[config.mk]
export PLATFORM = ihp-sg13g2
export DESIGN_NAME = sync_bit_handshake_arbiter
export DESIGN_NICKNAME = d
export VERILOG_FILES = /design/src/rtl/sync_bit_handshake_arbiter.sv
export SDC_FILE = /design/constraint.sdc
export NUM_CORES = 1
export LEC_CHECK = 0
export BUFFER_PORTS_ARGS = -buffer_cell sg13g2_buf_2
export CAP_MARGIN = 0
export CORE_MARGIN = 25
export CORE_UTILIZATION = 40
export DETAILED_ROUTE_END_ITERATION = 12
export PLACE_DENSITY = 0.71
export SYNTH_ARGS = -nofsm -noshare
export SYNTH_HDL_FRONTEND = slang
export SYNTH_SLANG_ARGS = --single-unit
[constraint.sdc]
create_clock -name CLK -period 1.86 [get_ports CLK]
set_clock_uncertainty 0.15 [all_clocks]
set_input_delay 0 -clock CLK [delete_from_list [all_inputs] [get_ports CLK]]
set_output_delay 0 -clock CLK [all_outputs]
set_load 0.05 [all_outputs]
[src/rtl/sync_bit_handshake_arbiter.sv]
// Round-robin arbiter sharing one four-phase req/ack bit-synchronizer crossing
// among NREQ source-domain requesters, with ack timeout and stuck-ack detection.
module sync_bit_handshake_arbiter #(
   parameter int unsigned NREQ    = 4,
   parameter int unsigned IW      = 2,
   parameter int unsigned CW      = 8,
   parameter int unsigned TIMEOUT = 255
) (
   input  logic            CLK,
   input  logic            RST,
   input  logic [NREQ-1:0] REQ,
   input  logic            ACK,
   output logic            SYNC_EN,
   output logic            SYNC_D,
   output logic            BUSY,
   output logic [IW-1:0]   OWNER,
   output logic            DONE,
   output logic            DONE_ERR,
   output logic            STUCK
);

   typedef enum logic [2:0] {
      IDLE    = 3'd0,
      RAISE   = 3'd1,
      WAIT_HI = 3'd2,
      DROP    = 3'd3,
      WAIT_LO = 3'd4,
      FAULT   = 3'd5
   } state_t;

   state_t          state, state_n;
   logic [IW-1:0]   ptr, ptr_n;
   logic [IW-1:0]   owner_n;
   logic [CW-1:0]   cnt, cnt_n;
   logic [CW-1:0]   cnt_inc;
   logic            timeout_hit;
   logic            err, err_n;
   logic            sync_d_n;
   logic            done_n;
   logic            done_err_n;
   logic            grant_vld;
   logic [IW-1:0]   grant_idx;
   logic [IW-1:0]   cand;

   // Index addition modulo NREQ; both operands are below NREQ so one subtract suffices.
   function automatic logic [IW-1:0] wrap_add(input logic [IW-1:0] base, input int unsigned off);
      int unsigned s;
      s = 32'(base) + off;
      if (s >= NREQ) s = s - NREQ;
      return IW'(s);
   endfunction

   // Round-robin pick: first set request scanning upward from the pointer, wrapping.
   always_comb begin
      grant_vld = 1'b0;
      grant_idx = '0;
      cand      = '0;
      for (int unsigned i = 0; i < NREQ; i++) begin
         cand = wrap_add(ptr, i);
         if (!grant_vld && REQ[cand]) begin
            grant_vld = 1'b1;
            grant_idx = cand;
         end
      end
   end

   assign cnt_inc     = cnt + CW'(1);
   assign timeout_hit = (cnt_inc == CW'(TIMEOUT));

   // Next-state and next-output decode for the handshake sequencer.
   always_comb begin
      state_n    = state;
      ptr_n      = ptr;
      owner_n    = OWNER;
      cnt_n      = cnt;
      err_n      = err;
      sync_d_n   = SYNC_D;
      done_n     = 1'b0;
      done_err_n = 1'b0;
      case (state)
         IDLE: begin
            if (grant_vld) begin
               owner_n  = grant_idx;
               err_n    = 1'b0;
               cnt_n    = '0;
               sync_d_n = 1'b1;
               state_n  = RAISE;
            end
         end
         RAISE: begin
            cnt_n   = '0;
            state_n = WAIT_HI;
         end
         WAIT_HI: begin
            if (ACK) begin
               sync_d_n = 1'b0;
               state_n  = DROP;
            end else begin
               cnt_n = cnt_inc;
               if (timeout_hit) begin
                  err_n    = 1'b1;
                  sync_d_n = 1'b0;
                  state_n  = DROP;
               end
            end
         end
         DROP: begin
            cnt_n   = '0;
            state_n = WAIT_LO;
         end
         WAIT_LO: begin
            if (!ACK) begin
               done_n     = 1'b1;
               done_err_n = err;
               ptr_n      = wrap_add(OWNER, 1);
               state_n    = IDLE;
            end else begin
               cnt_n = cnt_inc;
               if (timeout_hit) state_n = FAULT;
            end
         end
         FAULT: begin
            sync_d_n = 1'b0;
         end
         default: begin
            state_n = IDLE;
         end
      endcase
   end

   // State and registered outputs; reset forces everything, including SYNC_D, low at once.
   always_ff @(posedge CLK or posedge RST) begin
      if (RST) begin
         state    <= IDLE;
         ptr      <= '0;
         OWNER    <= '0;
         cnt      <= '0;
         err      <= 1'b0;
         SYNC_D   <= 1'b0;
         SYNC_EN  <= 1'b0;
         BUSY     <= 1'b0;
         DONE     <= 1'b0;
         DONE_ERR <= 1'b0;
         STUCK    <= 1'b0;
      end else begin
         state    <= state_n;
         ptr      <= ptr_n;
         OWNER    <= owner_n;
         cnt      <= cnt_n;
         err      <= err_n;
         SYNC_D   <= sync_d_n;
         SYNC_EN  <= (state_n == RAISE) || (state_n == DROP);
         BUSY     <= (state_n != IDLE);
         DONE     <= done_n;
         DONE_ERR <= done_err_n;
         STUCK    <= (state_n == FAULT);
      end
   end

endmodule

==> metrics.txt, run 1 <==
Slowest Stage Delay on Critical Path between 0.3 and 0.4 ns; top cells by count, synth dfrbpq_1, o21ai_1, nor2_1; Residual DRC 0; setup TNS 0 ns; post-synth cell types 31; TAP cells 0; global-route wire length before repair 6.33 mm; # setup viols final 0; Syn Nets ~140; Initial Utilization 0.420; largest net degree at the start of global routing 9; initial antenna violation count 0; Initial DRC Count 47; Critical Path RT 1.77 ns; critical path type in2reg; Worst-Margin Slew 0.292 ns; MaxCap Viol Count 0; post-synth top area share 0.481; Synth Instances between 100 and 150; PwrDens 674 mW/mm^2; top cells by area, synth dfrbpq_1, o21ai_1, mux2_1; fin util 0.467; Seq. cell area around 0.0011 mm^2; Critical R2R Capture cnt[2]; clk slew on worst S/H paths 0.04 ns; CTS Hold Buffers Added 4; area leader, netlist dfrbpq_1; Inst Count DP between 150 and 200; std cell rows 19; Leak between 150 and 200 nW; Fillers between 300 and 400; Warnings, synthesis 1; Worst Hold Class in2reg; Fin. Hold Viols 0; final cell count without fillers roughly 160; Post-Route WL about 3.9 mm; die area ~0.016 mm^2; syn avg cell area around 16 um^2; CTS tree done; crit path capture type flip-flop; Multi-input gate area about 0.0010 mm^2; Final ANT Viol Nets 0; FF+latch count, synth 22; WL per Instance about 24 um; RePlAce Congestion 0.490; post-layout min period between 1.5 and 2 ns; most frequent CP cell dlygate4sd3_1; Levels on crit path 8; Diodes inserted 0; IR drop worst, VDD ~0.003 V; Avg Vias per Cell about 6.7; crit start category input pin; CP Max Fanout 5; RSZ-0062 raised after global routing no; worst setup path end OWNER[0]; vias in the first global route around 1,100; overall routing resource usage 0.0354; clock buffer count from CTS 5; Ports 15; hpwl dp 2.95 mm; R2R cell count 5; die height approximately 120 um; Overall Power 0.00168 W; WP buf/inv 5; critical path's top delay family buffers and inverters; Clk Latency, worst-skew pair roughly 0.19 ns; Die Wd between 100 and 150 um; post-CTS setup buffer count 0; outcome complete, no violations; Arrival @ worst endpoint 1.41 ns; share of layout cells above drive strength 1 0.166; H-tree levels 2; Layout Nets 170; fin crit share 0.809; Final Max Slew Viols 0; cell area after synthesis 0.00224 mm^2; ys flop type dfrbpq_1; Root Buffer buf_4; worst r2r src state[1]; Clock Path Buffers 2; # clock sinks 22; # port buffers 14; most common cell in the synthesized netlist dfrbpq_1; post-CTS sizing 0; Core Region between 0.005 and 0.006 mm^2; critical path startpoint REQ[1]; first-pass detailed-route iteration total 4; FMAX about 660 MHz; register area share after synthesis 0.481; max-fanout violation count 0; reg2reg setup slack around 0.55 ns; GRT overflow 0; CP max stage cell dlygate4sd3_1; routed vias roughly 1,100; Max-slew headroom 0.884; worst-path cell chain dlygate4sd3_1 -> buf_2 -> inv_1 -> nand2_1 -> dlygate4sd3_1 -> o21ai_1 -> dlygate4sd3_1 -> o21ai_1; layout-stage area growth over the synthesis result 11.2%
## stage by stage
| stage | hold slack (ns) | setup slack (ns) | area [um^2] |
|---|---|---|---|
| 2_1_floorplan | 0.000955 | 0.783 | 2240 |
| 3_3_place_gp | 0.134 | 0.621 | 2340 |
| 3_5_place_dp | 0.134 | 0.583 | 2340 |
| 4_1_cts | 0.00443 | 0.380 | 2490 |
| 5_1_grt | 0.0402 | 0.311 | 2490 |
| 6_report | 0.0134 | 0.356 | 2490 |
## worst min path at each step
stage                 from  endpoint  cells after the start
floorplan              ACK  state[2]                      2
global placement      BUSY      BUSY                      1
detailed placement    BUSY      BUSY                      1
CTS                 REQ[3]  OWNER[1]                      4
global route        REQ[3]  OWNER[1]                      4
finish              REQ[3]  OWNER[1]                      4
## cells by family after synthesis
| family | count (synthesis) | synth area share |
|---|---|---|
| buf+inv | 13 | 0.0526 |
| compound gates | 27 | 0.121 |
| mux | 6 | 0.0485 |
| xor+xnor | 1 | 0.00647 |
| flops | 22 | 0.481 |
| simple gates | 67 | 0.291 |
## routing by layer
layer | wire [um] | global-route usage
Metal5 | 0 | 0
Metal2 | 1990 | 0.0854
Metal4 | 100 | 0
Metal3 | 1790 | 0.0590
## placed cells by master, fill, tap and decap left out, types with 4 or more instances in the layout
cell	instances
nand2b_1	8
and2_1	8
nand3_1	9
nor2_1	10
buf_2	14
inv_1	11
nand2_1	9
dlygate4sd3_1	4
mux2_1	6
buf_4	5
o21ai_1	14
a21oi_1	6
buf_1	5
dfrbpq_1	22
## worst register-to-register path, stage by stage (launching register included)
cell      delay, ns
dfrbpq_1       0.21
buf_1          0.14
and2_1         0.10
a22oi_1        0.21
and4_1         0.22
mux2_1         0.16
## flip-flops by register name, indices dropped and copies added (netlist names)
signal    cells
STUCK         1
BUSY          1
state         3
DONE_ERR      1
DONE          1
cnt           8
OWNER         2
err           1
SYNC_EN       1
ptr           2
SYNC_D        1
## power by group
group	internal, W	total, W	switching, W
clock network	0.000102	0.000207	0.000104
logic	0.000220	0.000589	0.000369
registers	0.000816	0.000885	0.0000692
## area by class of cell
class,instances,area share
Multi-Input combinational cell,101,0.420
Inverter,10,0.0226
Clock buffer,5,0.0291
Sequential cell,22,0.432
Clock inverter,2,0.00437
Timing Repair Buffer,23,0.0917
Note: power is estimated with default switching activity, not from simulation.
==> inputs of run 2 (changes only) <==
--- a/config.mk
+++ b/config.mk
@@ -5,6 +5,7 @@
 export SDC_FILE = /design/constraint.sdc
 export NUM_CORES = 1
 export LEC_CHECK = 0
+export ABC_AREA = 1
 export BUFFER_PORTS_ARGS = -buffer_cell sg13g2_buf_2
 export CAP_MARGIN = 0
 export CORE_MARGIN = 25
==> constraint.sdc (replaced) <==
create_clock -name CLK -period 1.4 [get_ports CLK]
set_clock_uncertainty 0.15 [all_clocks]
set_input_delay 0 -clock CLK [delete_from_list [all_inputs] [get_ports CLK]]
set_output_delay 0 -clock CLK [all_outputs]
set_load 0.05 [all_outputs]
==> metrics.txt, run 2 <==
first-pass detailed-route iteration total 4 (unchanged); Avg Vias per Cell 5.37 (was 6.69); Ports 15 (unchanged); largest net degree at the start of global routing 9 (unchanged); top cells by area, synth dfrbpq_1, nand2_1, nand2_2 (was dfrbpq_1, o21ai_1, mux2_1); Warnings, synthesis 1 (unchanged); area leader, netlist dfrbpq_1 (unchanged); crit start category flip-flop (was input pin); Layout Nets 204 (was 170); setup TNS 0 ns (unchanged); RSZ-0062 raised after global routing no (unchanged); register area share after synthesis 0.458 (was 0.481); GRT overflow 0 (unchanged); # setup viols final 0 (unchanged); most common cell in the synthesized netlist nand2_1 (was dfrbpq_1); Diodes inserted 0 (unchanged); IR drop worst, VDD 0.00674 V (was 0.00299 V); CTS tree done (unchanged); MaxCap Viol Count 0 (unchanged); fin util 0.478 (was 0.467); cell area after synthesis 0.00235 mm^2 (was 0.00224 mm^2); clk slew on worst S/H paths 0.04 ns (about the same); Top reg by flops cnt (unchanged); WL Metal2 1.85 mm (was 1.99 mm); most common cell after layout, fill and taps aside nand2_1 (was dfrbpq_1); dpl cell area 0.00250 mm^2 (was 0.00234 mm^2); Synth Instances 172 (was 136); Root Buffer buf_4 (unchanged); clock buffer count from CTS 5 (unchanged); Core Region 0.00545 mm^2 (was 0.00534 mm^2); Worst Hold Class in2reg (unchanged); Post-Layout Inst Area 0.00260 mm^2 (was 0.00249 mm^2); # port buffers 14 (unchanged); post-CTS setup buffer count 0 (unchanged); Clk network pwr share 0.107 (was 0.123); FMAX about 800 MHz; Clk Latency, worst-skew pair 0.19 ns (about the same); WL per Instance 18.3 um (was 23.8 um); max-fanout violation count 0 (unchanged); initial antenna violation count 0 (unchanged); H-tree levels 2 (unchanged); crit path capture type flip-flop (unchanged); most frequent CP cell nand2_2 (was dlygate4sd3_1); std cell rows 19 (unchanged); most frequent cells in the layout nand2_1, dfrbpq_1, inv_1 (was dfrbpq_1, o21ai_1, buf_2); Max-slew headroom 0.861 (was 0.884); CP max stage cell dfrbpq_2 (was dlygate4sd3_1); vias in the first global route 1,083 (was 1,059); critical path type reg2reg (was in2reg); Syn Nets 179 (was 143); post-synth top area share 0.458 (was 0.481); WP buf/inv 1 (was 5); CP Max Fanout 8 (was 5); Residual DRC 0 (unchanged); Die Wd 127 um (was 125 um); switching power 0.000883 W (was 0.000542 W); layout-stage area growth over the synthesis result 10.6% (was 11.2%); hpwl dp 2.86 mm (was 2.95 mm); Regs by FF count cnt (8), state (3) (unchanged); Comb pwr share 0.398 (was 0.350); FF+latch count, synth 22 (unchanged); global-route wire length before repair 5.95 mm (was 6.33 mm); Metal4 routed WL 52 um (was 100 um); Overall Power 0.00249 W (was 0.00168 W); die height 127 um (was 125 um); # clock sinks 22 (unchanged); Post-Route WL 3.61 mm (was 3.88 mm); max reg flops 8 (unchanged); fin crit share 0.885; syn avg cell area 13.7 um^2 (was 16.5 um^2); ys flop type dfrbpq_1 (unchanged); sequential share of power 0.494 (was 0.527); post-synth cell types 21 (was 31); RePlAce Congestion 0.477 (was 0.490); Final Max Slew Viols 0 (unchanged); die area 0.0161 mm^2 (was 0.0156 mm^2); Pint 0.00161 W (was 0.00114 W); Leak 191 nW (was 187 nW); Initial DRC Count 22 (was 47); PwrDens 958 mW/mm^2 (was 674 mW/mm^2); Worst-Margin Slew 0.349 ns (was 0.292 ns); Critical Path RT 1.31 ns (was 1.77 ns); routed vias 1,057 (was 1,091); overall routing resource usage 0.0329 (was 0.0354); Initial Utilization 0.432 (was 0.420); Arrival @ worst endpoint 1.15 ns (was 1.41 ns); Clock Path Buffers 2 (unchanged); post-layout min period 1.24 ns; worst-path cell chain nand2_1 -> nand2_2 -> nor2_2 -> nand2_2 -> nor2b_2 -> nor2b_2 -> nand2_2 -> buf_8 -> o21ai_1 (was dlygate4sd3_1 -> buf_2 -> inv_1 -> nand2_1 -> dlygate4sd3_1 -> o21ai_1 -> dlygate4sd3_1 -> o21ai_1); outcome complete, no violations (unchanged); Sw Ratio 0.354 (was 0.323); share of layout cells above drive strength 1 0.234 (was 0.166); top cells by count, synth nand2_1, dfrbpq_1, inv_1 (was dfrbpq_1, o21ai_1, nor2_1); TAP cells 0 (unchanged); Fin. Hold Viols 0 (unchanged); Final ANT Viol Nets 0 (unchanged); Metal3 Wirelength 1.71 mm (was 1.79 mm); critical path's top delay family simple AND/OR/NAND/NOR gates (was buffers and inverters); Slowest Stage Delay on Critical Path 0.25 ns (was 0.39 ns)
## run 2: changes by cell type after synthesis, sizes merged, moves of 3 or more
cell    before  now
nand4        3    0
nor4         3    0
inv         10   21
mux2         6    0
and2         9    1
nand2b       8    3
a21oi        7   10
nand2       10   63
o21ai       14   11
and4         3    0
nor2        10   18
## run 2: kinds of logic after synthesis
logic type,Yosys count,synth area share
AND/OR/NAND/NOR,101,0.361
AO/OA/AOI/OAI,23,0.0910
flip-flops,22,0.458
buffers and inverters,22,0.0655
XOR/XNOR,4,0.0247
## run 2: what timing repair did
item                                    4_1_cts  5_1_grt
hold buffers                                  1        0
hold endpoints to repair                      7        0
resized for setup                             0        1
endpoints found under the setup margin        0        7
## run 2: area by class of cell
class | instances | area, um^2
clock buffer | 5 | 72.6
clock inverter | 2 | 10.9
fill | 318 | 2840
inverter | 21 | 131
multi-input combinational | 128 | 1120
sequential | 22 | 1080
timing repair buffer | 19 | 189
## run 2: power by group through the flow
stage / clock network, W / registers (W) / logic [W]
after CTS: 0.000281 / 0.00123 / 0.00100
after detailed placement: 0 / 0.00124 / 0.000992
after global routing: 0.000300 / 0.00125 / 0.00111
after global placement: 0 / 0.00124 / 0.000990
after floorplan: 0 / 0.00135 / 0.000663
final: 0.000268 / 0.00123 / 0.000993
## run 2: worst paths after layout
check / from / endpoint / slack (ns) / depth (start not counted)
setup / recovery: ptr[0] / cnt[0] / 0.16 / 9
hold / removal: REQ[3] / OWNER[1] / 0.09 / 7
setup reg to reg: ptr[0] / cnt[0] / 0.16 / 9
hold reg to reg: err / DONE_ERR / 0.13 / 1
max in group asynchronous: RST / DONE_ERR / 0.95 / 3
min in group asynchronous: RST / ptr[0] / 0.11 / 3
## run 2: metrics by stage
stage          cells  hold slack [ns]  setup slack [ns]
4_1_cts          197           0.0905            0.0708
3_3_place_gp     189           0.0677             0.128
6_report         197           0.0945             0.161
3_5_place_dp     189           0.0655            0.0902
2_1_floorplan    172          -0.0499             0.251
5_1_grt          197            0.138            0.0444
## run 2: layer usage
layer | global-route usage | up-vias | part of all wire
Metal1 | - | 602 | -
Metal2 | 0.0735 | 447 | 0.51
Metal3 | 0.0593 | 8 | 0.47
Metal4 | 0 | 0 | 0.014
Metal5 | 0 | - | 0
## run 2: worst min-delay path: cells and delay by family
family	cells	cell delay, ns
buffers and inverters	1	0.06
AOI/OAI and AO/OA	1	0.06
and+or+nand+nor	5	0.25
